--- src/rtl/pipe_pkg.sv ---
// Shared definitions for the elastic pipeline-stage register.
//   skid_state_t : occupancy state of the stage; the encoding doubles as the
//                  entry count (EMPTY=0, ONE=1, FULL=2).
//   PIPE_CTRL_W  : default control-strobe width.
//   PIPE_DATA_W  : default payload width.
package pipe_pkg;

    typedef enum logic [1:0] {
        EMPTY = 2'd0,
        ONE   = 2'd1,
        FULL  = 2'd2
    } skid_state_t;

    localparam int PIPE_CTRL_W = 4;
    localparam int PIPE_DATA_W = 36;

endpackage

--- src/rtl/pipe_slot.sv ---
// One storage slot of the pipeline stage: a valid bit plus ctrl and data.
// Ports:
//   clk, rst_n : clock and asynchronous active-low reset
//   clear_i    : synchronous clear of valid/ctrl (wins over load_i)
//   load_i     : load ctrl_i/data_i and mark the slot valid
//   ctrl_i     : control strobes to store
//   data_i     : payload to store
//   valid_o    : slot holds an entry
//   ctrl_o     : stored control strobes
//   data_o     : stored payload (kept across clear so the stage output can hold it)
module pipe_slot #(
    parameter int CTRL_W = 4,
    parameter int DATA_W = 36
) (
    input  logic              clk,
    input  logic              rst_n,
    input  logic              clear_i,
    input  logic              load_i,
    input  logic [CTRL_W-1:0] ctrl_i,
    input  logic [DATA_W-1:0] data_i,
    output logic              valid_o,
    output logic [CTRL_W-1:0] ctrl_o,
    output logic [DATA_W-1:0] data_o
);

    logic              valid_q;
    logic [CTRL_W-1:0] ctrl_q;
    logic [DATA_W-1:0] data_q;

    // Data is intentionally left untouched by clear so a bubble still shows
    // the last payload.
    always_ff @(posedge clk or negedge rst_n) begin
        if (!rst_n) begin
            valid_q <= 1'b0;
            ctrl_q  <= '0;
            data_q  <= '0;
        end else if (clear_i) begin
            valid_q <= 1'b0;
            ctrl_q  <= '0;
        end else if (load_i) begin
            valid_q <= 1'b1;
            ctrl_q  <= ctrl_i;
            data_q  <= data_i;
        end
    end

    assign valid_o = valid_q;
    assign ctrl_o  = ctrl_q;
    assign data_o  = data_q;

endmodule

--- src/rtl/pipe_skid_stage.sv ---
// Elastic pipeline-stage register with a 2-entry skid buffer, registered
// in_ready, synchronous flush and a saturating stall counter.
// Ports:
//   clk, rst_n          : clock, asynchronous active-low reset
//   flush               : synchronous squash, empties the stage
//   in_valid/in_ready   : upstream handshake (in_ready is registered)
//   in_ctrl/in_data     : upstream entry
//   out_valid/out_ready : downstream handshake
//   out_ctrl            : control strobes, forced to zero on a bubble
//   out_data            : payload, holds its last value when invalid
//   occupancy           : entries held (0..2)
//   stall_cnt           : saturating count of out_valid & ~out_ready cycles
module pipe_skid_stage
    import pipe_pkg::*;
#(
    parameter int CTRL_W = PIPE_CTRL_W,
    parameter int DATA_W = PIPE_DATA_W,
    parameter int CNT_W  = 16
) (
    input  logic              clk,
    input  logic              rst_n,
    input  logic              flush,
    input  logic              in_valid,
    output logic              in_ready,
    input  logic [CTRL_W-1:0] in_ctrl,
    input  logic [DATA_W-1:0] in_data,
    output logic              out_valid,
    input  logic              out_ready,
    output logic [CTRL_W-1:0] out_ctrl,
    output logic [DATA_W-1:0] out_data,
    output logic [1:0]        occupancy,
    output logic [CNT_W-1:0]  stall_cnt
);

    skid_state_t       state_q, state_d;
    logic              in_ready_q, in_ready_d;
    logic [CNT_W-1:0]  stall_q, stall_d;

    logic              accept, xfer;
    logic              main_load, main_clear, main_sel_skid;
    logic              skid_load, skid_clear;
    logic              main_valid, skid_valid;
    logic [CTRL_W-1:0] main_ctrl, skid_ctrl, main_ctrl_in;
    logic [DATA_W-1:0] main_data, skid_data, main_data_in;

    assign accept = in_valid & in_ready_q;
    assign xfer   = main_valid & out_ready;

    pipe_slot #(.CTRL_W(CTRL_W), .DATA_W(DATA_W)) u_main (
        .clk     (clk),
        .rst_n   (rst_n),
        .clear_i (main_clear),
        .load_i  (main_load),
        .ctrl_i  (main_ctrl_in),
        .data_i  (main_data_in),
        .valid_o (main_valid),
        .ctrl_o  (main_ctrl),
        .data_o  (main_data)
    );

    pipe_slot #(.CTRL_W(CTRL_W), .DATA_W(DATA_W)) u_skid (
        .clk     (clk),
        .rst_n   (rst_n),
        .clear_i (skid_clear),
        .load_i  (skid_load),
        .ctrl_i  (in_ctrl),
        .data_i  (in_data),
        .valid_o (skid_valid),
        .ctrl_o  (skid_ctrl),
        .data_o  (skid_data)
    );

    // Main refills from skid when draining FULL, otherwise from upstream.
    assign main_ctrl_in = main_sel_skid ? skid_ctrl : in_ctrl;
    assign main_data_in = main_sel_skid ? skid_data : in_data;

    always_ff @(posedge clk or negedge rst_n) begin
        if (!rst_n) begin
            state_q    <= EMPTY;
            in_ready_q <= 1'b1;
            stall_q    <= '0;
        end else begin
            state_q    <= state_d;
            in_ready_q <= in_ready_d;
            stall_q    <= stall_d;
        end
    end

    // Flush overrides every transition and discards the skid entry rather
    // than promoting it. FULL never sees an accept because in_ready is low.
    always_comb begin
        state_d       = state_q;
        main_load     = 1'b0;
        main_clear    = 1'b0;
        main_sel_skid = 1'b0;
        skid_load     = 1'b0;
        skid_clear    = 1'b0;
        if (flush) begin
            state_d    = EMPTY;
            main_clear = 1'b1;
            skid_clear = 1'b1;
        end else begin
            unique case (state_q)
                EMPTY: begin
                    if (accept) begin
                        state_d   = ONE;
                        main_load = 1'b1;
                    end
                end
                ONE: begin
                    if (accept && xfer) begin
                        main_load = 1'b1;
                    end else if (xfer) begin
                        state_d    = EMPTY;
                        main_clear = 1'b1;
                    end else if (accept) begin
                        state_d   = FULL;
                        skid_load = 1'b1;
                    end
                end
                FULL: begin
                    if (xfer) begin
                        state_d       = ONE;
                        main_load     = 1'b1;
                        main_sel_skid = 1'b1;
                        skid_clear    = 1'b1;
                    end
                end
                default: begin
                    state_d    = EMPTY;
                    main_clear = 1'b1;
                    skid_clear = 1'b1;
                end
            endcase
        end
    end

    // in_ready for next cycle is the complement of the skid slot's next valid.
    assign in_ready_d = ~(skid_load | (skid_valid & ~skid_clear));

    always_comb begin
        stall_d = stall_q;
        if (main_valid && !out_ready && (stall_q != {CNT_W{1'b1}})) begin
            stall_d = stall_q + CNT_W'(1);
        end
    end

    assign in_ready  = in_ready_q;
    assign out_valid = main_valid;
    assign out_ctrl  = main_valid ? main_ctrl : '0;
    assign out_data  = main_data;
    assign occupancy = state_q;
    assign stall_cnt = stall_q;

endmodule

--- config.mk ---
export PLATFORM = ihp-sg13g2
export DESIGN_NAME = pipe_skid_stage
export DESIGN_NICKNAME = d
export VERILOG_FILES = /design/src/rtl/pipe_pkg.sv /design/src/rtl/pipe_slot.sv /design/src/rtl/pipe_skid_stage.sv
export SDC_FILE = /design/constraint.sdc
export NUM_CORES = 1
export LEC_CHECK = 0
export ABC_AREA = 1
export BUFFER_PORTS_ARGS = -buffer_cell sg13g2_buf_2
export CELL_PAD_IN_SITES_DETAIL_PLACEMENT = 1
export CELL_PAD_IN_SITES_GLOBAL_PLACEMENT = 1
export CORE_MARGIN = 17
export CORE_UTILIZATION = 39
export CTS_CLUSTER_SIZE = 8
export DETAILED_ROUTE_END_ITERATION = 8
export GPL_TIMING_DRIVEN = 0
export PLACE_DENSITY = 0.89
export SETUP_SLACK_MARGIN = 0.5
export SLEW_MARGIN = 20
export SYNTH_ARGS = -nofsm -noshare
export SYNTH_HDL_FRONTEND = slang
export SYNTH_SLANG_ARGS = --single-unit
--- constraint.sdc ---
create_clock -name clk -period 1.5 [get_ports clk]
set_clock_uncertainty 0.05 [all_clocks]
set_input_delay 0.3 -clock clk [delete_from_list [all_inputs] [get_ports clk]]
set_output_delay 0.3 -clock clk [all_outputs]
set_load 0.02 [all_outputs]
After elaboration in Yosys (flattened, before gate mapping)
Index checks and enable logic that the tools add are counted.

Register bits: 101.

$add $sub $neg: 1. Eq/ne operators: 7. Mux-type cells: 34. Bitwise gates (word level): 7. Reductions and logical operators: 12.

Operator list (count): $mux 36 (1); $mux 4 (6); $mux 1 (17); $add 16x1->16 const B (1); $ne 16x16->1 const B (1); $mux 2 (6); $ne 3x3->1 const B (3); $pmux 2 s3 (1); $ne 4x4->1 const B (1); $pmux 1 s2 (2); $reduce_and 2->1 (2); $reduce_and 4->1 (1); $reduce_bool 2->1 (2); $reduce_or 2->1 (2); $and 1x1->1 (3); $logic_and 1x1->1 (3); $not 1->1 (3); $pmux 1 s3 (1); $eq 2x1->1 const B (1); $eq 2x2->1 const B (1); $logic_not 2->1 (1); $logic_not 1->1 (1); $or 1x1->1 (1).

Longest topological paths before layout
Gate-level depths: netlist of run 1.

Depth after elaboration: 8. Gate-level depth with buffers: 12. Mapped depth without buffers: 11.

Modules after synthesis
Synthesis of run 1 repeated with hierarchy kept, for this count alone.

Cell total of the unflattened synthesis: 535. Area, all modules: 9605.4 um^2.

By module, submodules not included: pipe_slot (instances 2, cells an instance 179, area each 3458.2 um^2); pipe_skid_stage (instances 1, cells an instance 177, area each 2688.9 um^2).

Least setup slack after synthesis of run 1
No wires, ideal clock.

Path kind: register to register. Start point: register stall_q[0], in the netlist stall_cnt[0]. End point: register stall_q[4], in the netlist stall_cnt[4]. Setup time: 119 ps. Data arrival time: 1555 ps. Required time: 1331 ps. Setup slack: -223 ps. Stages on the path, launching flop included: 13. Buffers on the path: 2. Period minus slack after synthesis: 1723 ps. Cells stage by stage: dfrbpq_1 -> nand2_2 -> nor3_2 -> nand4_1 -> nor3_2 -> nand3_1 -> nor3_2 -> nand3_1 -> buf_4 -> nand2_2 -> buf_8 -> nand2_2 -> nand2_2.

Longest elaborated chain between the ends: 2. Elaborated cells between the ends (all ways): 3.

Ends and longest elaborated chain: from (decl) (line pipe_skid_stage.sv:37) `logic [CNT_W-1:0] stall_q, stall_d;`; from (signal assigned) (line pipe_skid_stage.sv:85) `stall_q <= stall_d;`; branches (longest 2 deep; another with $add 16x1->16).

Several ways; the timed one is not identified. A chain may end at the register's enable or synchronous reset.

Worst setup path in the final report of run 1
Start point: register stall_q[1], in the netlist stall_cnt[1]. End point: register stall_q[3], in the netlist stall_cnt[3].

The elaborated chain is that of the path after synthesis.

==> results.txt, run 1 <==
The run finished, with violations left. The checks that failed: max-fanout violations, negative setup slack. By area the synthesized netlist is led by dfrbpq_1 (58%), o21ai_1 (8.1%), nand2_1 (7.8%). Buffers placed on the I/O ports in this run total 104. The all-layer global routing usage was 11.0%. The synthesized design contains 101 register bits. At the worst endpoint, the required time is 1.63 ns. The global routing Metal3 resource utilization is 14.2%. STA classifies the critical path endpoint as a register. TritonCTS built the clock tree.

The area growth from synthesis to layout is 70.7%. Of all cell types, the one taking the most synthesized area is dfrbpq_1. The final hold violation count was 0. STA classifies the critical path startpoint as a register. The fill cell instance count of the final layout was 1243; the placeable core area was 0.0212 sq mm. The run gives 0 as the initial antenna violation count. The logs give 5256 for the via count of the first global-routing pass and 877 for the number of nets in the layout. The post-route core utilization is 69.0%. Dividing total power by cell area gives a power density of 655 mW/mm^2. Number of max-slew violations in the final report: 0. Summed over all layers, the global routing overflow is 0. Based on the critical path, the design can be clocked at up to 494 MHz. In this run the deepest clock path goes through 2 buffers. The starting density of the core was 40.4%. The logs give 0 for the inserted tap cell count and 547 for the number of standard cells after synthesis.

The path class of the tightest hold or removal check is input port to register. During I/O placement, the number of pins put on the boundary was 105. The transition at the pin with the smallest max-transition slack came out at 0.304 ns.

The first TritonRoute pass finished after 4 iterations. The run gives 101 as the number of sinks driven by the clock tree. Summed over its instances, the top area cell type makes up 57.6% of the synthesized netlist area. After legalization and detailed placement, the total HPWL measured 16200 microns. Among cell families on the critical path, the largest total delay comes from buffers and inverters. Number of failing setup endpoints in the final timing report: 57. The post-placement worst setup slack came out at -0.841 ns. The clock reaches the later pin of the worst-skew pair after 0.31 ns. The worst pin sits at a relative slew slack of 87.9%. Final worst-path cycle share: 135%. The data arrival at the endpoint of the critical path came out at 2.16 ns. Peak-usage layer in the global routing report: Metal2.

The worst setup path is of the register to register kind. The first global-routing pass estimated 40700 microns of wire. Post-synthesis average cell area: 15.7 sq um. The deepest level of the CTS H-tree was 4; the count of distinct cell types in the synthesized netlist was 21.

The fraction of final layout cells with drive strength greater than 1 is 49.9%. Setup repair after global routing could not meet its margin everywhere. For this run, the leading register cell type out of synthesis is dfrbpq_1. Maximum fanout along the worst path: 2.

The most common cell after layout, fill and taps aside was buf_2. For the DRC violation count after routing, the log shows 0. The tool flagged a number of max-cap violations equal to 0. The worst path in the final design needs a cycle of 2.02 ns, including I/O delays and setup.

Summed over all cells, the static leakage comes to 0.494 uW. Global routing used 0.701% of the available Metal4 tracks. The floorplan has 38 rows.

Sequential cell area fraction in the yosys report: 57.6%. In this run the clock root is driven by a buf_8. The top cell types in the final layout, fill and taps aside, are buf_2 (93), buf_1 (89), o21ai_1 (77), buf_8 (72), inv_1 (62). The detailed router finished its first iteration with 372 violations. For the total wire length, the log shows 29200 microns.

After clock tree synthesis, the clock-pin slew on the worst setup and hold paths is 0.03 ns. TritonCTS created 17 clock buffers. The maximum vdd drop was 0.0107 V; the die extent in y was 182 microns.

The yosys synthesis warning count was 1. After detailed routing, the average wire length per cell comes to 34.7 microns. The diode insertion count for antenna repair was 0; the worst path setup slack after routing was -0.524 ns. For this design, the slowest cell found on the critical path is dfrbpq_2. The critical path goes through nand2_2 -> buf_1 -> buf_1 -> buf_1 -> buf_1 -> buf_1 -> buf_1 -> buf_1 -> buf_1 -> buf_1 -> buf_1 -> buf_2 -> buf_1 -> buf_1 -> buf_1 -> buf_1 -> buf_2 -> o21ai_1 -> nor2b_2 -> nand3_1 -> nand2_2.

For this run, the slowest stage of the critical path takes 0.19 ns. After synthesis the cells add up to 0.00859 sq mm. The die covers 0.0333 sq mm. For the final weighted congestion in routability-driven placement, the log shows 0.533. The most numerous cell type found on the critical path is buf_1.

The Metal2 routing resource usage after global routing was 31.2%; the count of buffer and inverter cells on the critical path was 16. Across all layers, the routed design uses 5130 vias. The run gives 0 as the remaining antenna violation count after routing. The number of nets handed over by synthesis was 592. The run gives 17 as the largest net degree at the start of global routing.

Number of max-fanout violations in the final report: 1. The floorplan step set the die width to 182 microns. After detailed routing, the number of vias per cell comes to 6.10.
cell usage after synthesis, types with 2 or more instances:
cell type	n
xnor2_1	4
inv_1	63
xor2_1	3
nand3_1	25
o21ai_1	77
nand2_2	22
nor2_1	59
nand2_1	92
a21o_1	2
nor2b_1	4
dfrbpq_1	101
nor3_2	3
a21oi_1	54
buf_4	3
nor3_1	2
buf_1	28
final cells by class:
class	instances	area (sq um)	share of cell area, %
flip-flops and latches	101	5020	34.3
repair buffers	266	4000	27.3
multi-input cells	351	3520	24.0
plain buffers	32	893	6.09
clock buffers	17	749	5.11
inverters	63	406	2.77
clock inverters	11	59.9	0.408
power by group:
part / internal, uW / switching, uW / total [uW]
clock: 1620 / 871 / 2490
sequential: 4570 / 337 / 4900
combinational: 1210 / 996 / 2210
layer usage:
layer   vias to the layer above  wire [microns]  share of wire (%)
Metal1                     2415               -                  -
Metal2                     2520           17200                 59
Metal3                      191           10500                 36
Metal4                        4            1450                5.0
Metal5                        -               5              0.017
worst paths after layout:
kind	end	cells after the start	startpoint	slack, ns
worst max-delay path	stall_cnt[3]	21	stall_cnt[1]	-0.52
worst min-delay path	occupancy[0]	2	flush	0.1
worst max register to register	stall_cnt[3]	21	stall_cnt[1]	-0.52
worst min register to register	u_skid.data_o[0]	2	u_skid.data_o[0]	0.24
max in group asynchronous	stall_cnt[6]	5	rst_n	0.53
min in group asynchronous	stall_cnt[9]	3	rst_n	0.43
what timing repair did:
| item | in CTS | in global routing |
|---|---|---|
| resized for setup | 229 | 119 |
| pin swaps | 42 | 24 |
| setup endpoints to repair | 135 | 147 |
| hold buffers | 0 | 0 |
| endpoints found under the hold margin | 0 | 0 |
| setup buffers | 100 | 17 |
| cloned | 0 | 0 |
stage by stage:
stage / area [sq um] / std cells / total power, uW / setup TNS, ns / hold WS (ns)
global placement: 10100 / 651 / 6000 / -37.66 / 0.228
floorplan: 9200 / 547 / 5540 / -2.59 / 0.218
global route: 14700 / 841 / 9930 / -15.50 / 0.0824
finish: 14700 / 841 / 9610 / -10.94 / 0.0962
detailed placement: 10500 / 696 / 6120 / -46.86 / 0.231
CTS: 13700 / 824 / 9010 / -2.10 / 0.0715
cells by family (layout without fill, tap and decap cells):
| logic type | count (synthesis) | count (layout) | synth area share, % |
|---|---|---|---|
| AO/OA/AOI/OAI | 134 | 134 | 14.3 |
| XOR/XNOR | 7 | 7 | 1.18 |
| buffers and inverters | 95 | 389 | 7.14 |
| flip-flops | 101 | 101 | 57.6 |
| AND/OR/NAND/NOR | 210 | 210 | 19.8 |
sequential cells by signal, summed over array words and instances (netlist names):
name,count
u_main.data_o,36
u_skid.data_o,36
stall_cnt,16
u_main.ctrl_o,4
u_skid.ctrl_o,4
occupancy,2
in_ready,1
u_main.valid_o,1
u_skid.valid_o,1
Power figures use the tool's default switching activity.
==> inputs of run 2 (changes only) <==
- SETUP_SLACK_MARGIN: 0.5 -> 0.1
==> run 2 against run 1 <==
  * The flow still finishes with violations (max-fanout violations, negative setup slack)
  * Largest power group unchanged
  * Die area stayed put
  * Clock power about the same
  * Wire length down 18%
  * Final cell count decreased by 6.9%
  * First-iteration DRC count down 23%
  * Clock-buffer cell count did not move
  * Non-clock buffer count shrank 58
  * Critical endpoint is now stall_cnt[8]
  * Via count decreased by 9.9%
==> results.txt, run 2 (same netlist as run 1, synthesis figures left out) <==
The flow ran to the end, but the final reports show violations. The final reports fail on max-fanout violations, negative setup slack. The number of max-fanout violations in the final report was 1. The routed design has 24000 microns of wire. Transition at the pin with the smallest max-transition slack: 0.269 ns. The tools report the number of max-cap violations as 0. After detailed routing, the wire length on Metal2 is 14100 microns.

Global routing used 9.58% of the available tracks across all layers. The logs give 783 for the filler-free cell count of the finished design and 17.4% for the portion of total power attributed to combinational logic. The wire length on Metal3 was 9180 microns; the area of the die was 0.0333 sq mm. For the data arrival at the endpoint of the critical path, the log shows 1.98 ns. Global routing finished with a remaining overflow of 0.

Leaving out fill and tap cells, the most frequent cell in the layout is buf_2. The overall die width came out at 182 microns. No sink is reached through more buffers than the 2 on the longest clock path.

For the DRC violation count after routing, the log shows 0. Fill cells in the final layout number 1389. The worst-case IR drop observed on VDD is 0.00783 V.

Summed over all nets, the switching power comes to 1950 uW. For the total via count in the routed design, the log shows 4622. Metal4 wire length: 637 microns. Via count of the first global-routing pass: 4988. The tightest min-delay check is of the input port to register type. The run gives 57.9% as the post-route core utilization.

The tools report the first-pass iteration count of the detailed router as 4. The cell sitting at the root of the clock tree is a buf_8. The number of clock buffers inserted by TritonCTS is 17. TritonCTS built the clock tree. In this run the power density over the cells is 713 mW/mm^2. Clock-pin slew was measured on the worst setup and hold paths at 0.03 ns. The startpoint-to-endpoint class of the critical path was register to register. The max-slew headroom at the worst pin is 89.3%.

Relative to the synthesized area, the layout overhead comes to 43.2%. The minimum clock period works out to 1.85 ns. The deepest level of the CTS H-tree is 4, and the final worst-path cycle share is 123%. The final hold violation count was 0; the placeable core area was 0.0212 sq mm. For the worst flop-to-flop path, the logic depth is 17. The number of placed cells counting well taps is 696, and the number of DRC violations after detailed-routing iteration 0 is 285. The run gives -0.35 ns as the reg-to-reg setup timing slack. The launch point of the critical path was stall_cnt[3]. Tap insertion was completed with 0 tapcells. The number of max-slew violations in the final report is 0. After legalization and detailed placement, the total HPWL measured 16200 microns. In this run the static leakage power is 0.583 uW. The kind of launch point of the worst setup path was a register. The number of antenna diodes in the final layout is 0. The floorplan has 38 rows.

Sequential cells account for 54.6% of the total power. For this design the top-level I/O count stands at 105. The tools report the clock latency on the worst-skew pair as 0.30 ns.

The global-route wire length before repair is 36100 microns, and the maximum fanout along the worst path is 2. The total internal power was 6830 uW. For the worst path setup slack after routing, the log shows -0.347 ns. Detailed-route vias per instance: 5.90.

Initial antenna violation count: 0. The total design power was 8780 uW. The tools report the last element of the critical path as stall_cnt[8]. For this design, the sink count on the clock tree is 101. Setup repair after global routing could not meet its margin everywhere. The run gives 819 as the number of nets in the layout.

For this run, the top clock speed supported by timing is 541 MHz. Setup violations remaining at the end of the flow were counted as 16. Net switching is 22.2% of the power.

The run gives 0 as the remaining antenna violation count after routing. The largest net degree at the start of global routing came out at 17. The top cell types in the final layout, fill and taps aside, are buf_2 (125), dfrbpq_1 (94), nand2_1 (83), o21ai_1 (77), buf_1 (76).

The endpoint of the worst register-to-register path is stall_cnt[8]. Part of the power in the clock network: 28.0%. The count of input and output buffers came out at 104. The run gives 40.4% as the starting density of the core.

Dividing the detail-routed wire length by the instance count gives 30.6 microns. In this run the critical register-to-register path is launched from stall_cnt[3]. The die is 182 microns tall. For the worst setup path, the data required time is 1.63 ns.

The fraction of final layout cells with drive strength greater than 1 came out at 36.4%. Type of destination of the critical path: a register. The final weighted congestion in routability-driven placement was 0.537.
-- run 2: cell types whose count changed in the layout (fill, tap and decap cells not counted), moves of 3 or more --
cell,delta
dfrbpq_2,-35
nand2_2,-22
nor2_2,-14
buf_16,-20
nor2_1,+14
dfrbpq_1,+35
inv_2,-3
buf_2,+32
a21oi_1,+11
buf_8,-56
buf_1,-13
a21oi_2,-11
nand2_1,+22
inv_1,+6
-- run 2: final cells by class --
cell class | count | area [sq um] | share of cell area (%)
inverters | 63 | 354 | 2.88
flip-flops and latches | 101 | 4960 | 40.3
clock inverters | 11 | 59.9 | 0.487
clock buffers | 17 | 749 | 6.09
plain buffers | 32 | 562 | 4.57
repair buffers | 208 | 2290 | 18.6
multi-input cells | 351 | 3330 | 27.0
-- run 2: power by group through the flow --
| stage | Sequential [uW] | Combinational (uW) | Clock (uW) |
|---|---|---|---|
| after global routing | 4840 | 1670 | 2590 |
| after global placement | 4790 | 1050 | 0 |
| final | 4790 | 1530 | 2460 |
| after CTS | 4760 | 1340 | 2480 |
| after floorplan | 4920 | 466 | 0 |
| after detailed placement | 4810 | 1150 | 0 |
-- run 2: metal layers --
layer | share of wire [%] | track usage, % | up-vias
Metal1 | - | - | 2316
Metal2 | 59 | 26.4 | 2194
Metal3 | 38 | 13.3 | 112
Metal5 | 0 | 0 | -
Metal4 | 2.7 | 0.189 | 0
-- run 2: how the worst min path moves through the flow --
stage,from,end,slack [ns],depth (start not counted)
2_1_floorplan,u_skid.data_o[32],u_skid.data_o[32],0.22,2
3_3_place_gp,u_skid.data_o[32],u_skid.data_o[32],0.23,2
3_5_place_dp,u_skid.data_o[35],u_skid.data_o[35],0.24,2
4_1_cts,flush,occupancy[0],0.07,2
5_1_grt,flush,occupancy[0],0.08,2
6_report,flush,occupancy[0],0.10,2
-- run 2: critical path, cell delays in order (launching register included) --
cell	delay (ns)
dfrbpq_2	0.20
inv_2	0.04
nor3_2	0.11
nand4_1	0.15
buf_1	0.11
buf_1	0.07
buf_1	0.07
buf_2	0.09
buf_2	0.08
buf_1	0.06
buf_1	0.06
buf_1	0.06
buf_1	0.07
buf_2	0.08
o21ai_1	0.11
nor2b_1	0.15
nand3_1	0.12
nand2_2	0.05
-- run 2: metrics by stage --
stage               hold slack (ns)  area, sq um  TNS (ns)  setup slack (ns)
global placement              0.229         9570    -46.76            -0.350
floorplan                     0.219         8620     -2.59            -0.202
finish                        0.101        12300     -3.03            -0.347
CTS                          0.0722        11600     -1.34            -0.129
detailed placement            0.236         9890    -36.56            -0.805
global route                 0.0820        12300     -4.92            -0.428
-- run 2: what timing repair did --
item | CTS | global route
endpoints found under the setup margin | 90 | 82
setup buffers | 51 | 8
pin swaps | 19 | 19
resized for setup | 80 | 104
hold buffers | 0 | 0
==> inputs of run 3 (changes only) <==
- CORE_UTILIZATION: 39 -> 41
- clock period: 1.5 -> 2.07 ns (I/O delays scaled with it)
==> run 3 against run 2 <==
  * Via count shrank 9.0%
  * Clock-buffer cell count stayed put
  * Final cell count decreased by 6.4%
  * Combinational power down 46%
  * Largest power group unchanged
  * Clock power fell by 28%
  * Non-clock buffer count shrank 50
  * Critical path depth down 5
  * The run ends with max-fanout violations unresolved
  * Maximum frequency grew 0.41%
==> results.txt, run 3 (same netlist as run 1, synthesis figures left out) <==
The flow ran to the end, but the final reports show violations. The final reports fail on max-fanout violations. Across the run, the number of max-cap violations was 0. The via count of the first global-routing pass is 4585. For this block, the initial DRC count from the detailed router was 187. The number of max-slew violations in the final report came out at 0.

For the largest net degree at the start of global routing, the log shows 17. Leaving out fill and tap cells, the most frequent cell in the layout is buf_2. The tools report the number of sinks driven by the clock tree as 101. For this design the top-level I/O count stands at 105. The analysis attributes to cell leakage a power of 0.579 uW.

The first TritonRoute pass finished after 4 iterations. For the pin with the worst max-slew slack, the measured transition is 0.255 ns. Cells fill 53.5% of the core in the end. At the end of routability-driven placement, the weighted congestion stood at 0.531. The inserted tap cell count was 0. The library cells used most frequently in the layout, excluding fill and tap cells, are buf_2 (108), dfrbpq_1 (99), nand2_1 (91), o21ai_1 (77), buf_1 (76). For the deepest level of the CTS H-tree, the log shows 4. The diode insertion count for antenna repair came out at 0.

Setup violations remaining at the end of the flow were counted as 0. Clock-pin slew was measured on the worst setup and hold paths at 0.03 ns. The total overflow left after global routing is 0. The DRC violation count after routing was 0; the count of input and output buffers was 104. The logs give 15500 microns for the placed wire-length estimate after detailed placement and 0 for the initial antenna violation count. The standard-cell row count came out at 37. Across all hold checks on the routed design, the worst slack comes to 0.201 ns.

In the routed layout, each cell is associated on average with a via count of 5.74. Once placement finished, the instance area stood at 0.00986 sq mm. For the worst setup path, the data required time is 2.20 ns.

Buffers inserted to repair hold after CTS numbered 0. Remaining antenna violation count after routing: 0. Buffers inserted during clock tree synthesis total 17. In this run the deepest clock path goes through 2 buffers.

The final route contains 4207 vias. The clock latency on the worst-skew pair is 0.30 ns, and the global-route wire length before repair is 31500 microns. Timing analysis after detailed placement gives a worst setup slack of -0.200 ns.

Across the VDD grid, the largest voltage drop is 0.00455 V. The top achievable clock speed is 544 MHz. The critical path is of the register to register type. The floorplan step defined a core boundary enclosing 0.0201 sq mm. The run gives 20100 microns as the total wire length. Compared with the post-synthesis result, the final layout area differs by 25.5%. In the final layout, the share of cells above drive strength 1 is 22.0%. The area of the die was 0.0319 sq mm. The die extent in y works out to 179 microns. TritonCTS built the clock tree. The run gives 1 as the number of max-fanout violations in the final report.

The max-slew headroom at the worst pin was 89.8%. The worst hold-check path type was input port to register. The power density over cell area works out to 562 mW/mm^2. The final layout contains 769 nets. The final hold violation count came out at 0. The type of destination of the critical path is a register. Setup repair after global routing left no endpoint under its margin. The tree is rooted in a buf_8. For this configuration, the core starts out at a cell density of 42.6%. Dividing the detail-routed wire length by the instance count gives 27.4 microns. The final worst-path cycle share was 88.9%; the final instance area was 0.0108 sq mm. The design draws 6050 uW.

Of all nets on the critical path, the largest fanout is 8. For the worst path setup slack after routing, the log shows 0.230 ns. The minimum clock period is 1.84 ns, and the all-layer global routing usage is 8.68%.

Kind of launch point of the worst setup path: a register. The die is 179 microns wide. The data arrival at the endpoint of the critical path was 1.97 ns.
run 3: cell types whose count changed in the layout (fill, tap and decap cells not counted), sizes merged:
cell,delta
buf,-50
run 3: timing repair:
action / 4_1_cts / 5_1_grt
endpoints found under the setup margin: 42 / 43
pin swaps: 4 / 4
gates cloned: 0 / 0
gates resized for setup: 6 / 7
setup buffers: 4 / 5
run 3: power breakdown:
group | internal, uW | total (uW) | switching [uW]
Sequential | 3280 | 3460 | 185
Combinational | 327 | 822 | 495
Clock | 1170 | 1770 | 596
Total | 4780 | 6050 | 1280
run 3: worst max-delay path: stages, from the launching register on:
cell and delay [ns]:
dfrbpq_1 0.21, inv_1 0.08, nor3_2 0.13, nand4_1 0.17
nor3_2 0.13, nand3_1 0.15, nor3_2 0.17, nand3_1 0.12
buf_4 0.12, buf_4 0.08, buf_1 0.15, nand3_1 0.09
nand2_2 0.06
run 3: worst paths after layout:
kind                             startpoint           endpoint  slack [ns]  cells past startpoint
hold / removal                        flush       occupancy[0]        0.20                      2
setup / recovery               stall_cnt[3]       stall_cnt[9]        0.23                     12
hold reg to reg            u_skid.data_o[8]   u_skid.data_o[8]        0.24                      2
min in group asynchronous             rst_n  u_skid.data_o[25]        0.40                      2
max in group asynchronous             rst_n   u_skid.data_o[9]        0.99                      4
setup reg to reg               stall_cnt[3]       stall_cnt[9]        0.23                     12
run 3: metrics by stage:
stage                     instances  TNS (ns)
after floorplan                 547         0
after global placement          651         0
after detailed placement        696     -6.23
after CTS                       728         0
after global routing            733         0
final                           733         0
run 3: layout make-up:
class | instances | area (sq um)
Timing Repair Buffer | 158 | 1360
Fill cell | 1387 | 9360
Inverter | 63 | 343
Clock inverter | 11 | 59.9
Multi-Input combinational cell | 351 | 3050
Sequential cell | 101 | 4950
Buffer | 32 | 272
Clock buffer | 17 | 749
run 3: layer usage:
metal / GRT usage [%] / up-vias / wire [microns]
Metal1: - / 2193 / -
Metal2: 23.4 / 1972 / 11600
Metal5: 0 / - / 7
Metal3: 12.6 / 40 / 8260
Metal4: 0 / 2 / 190
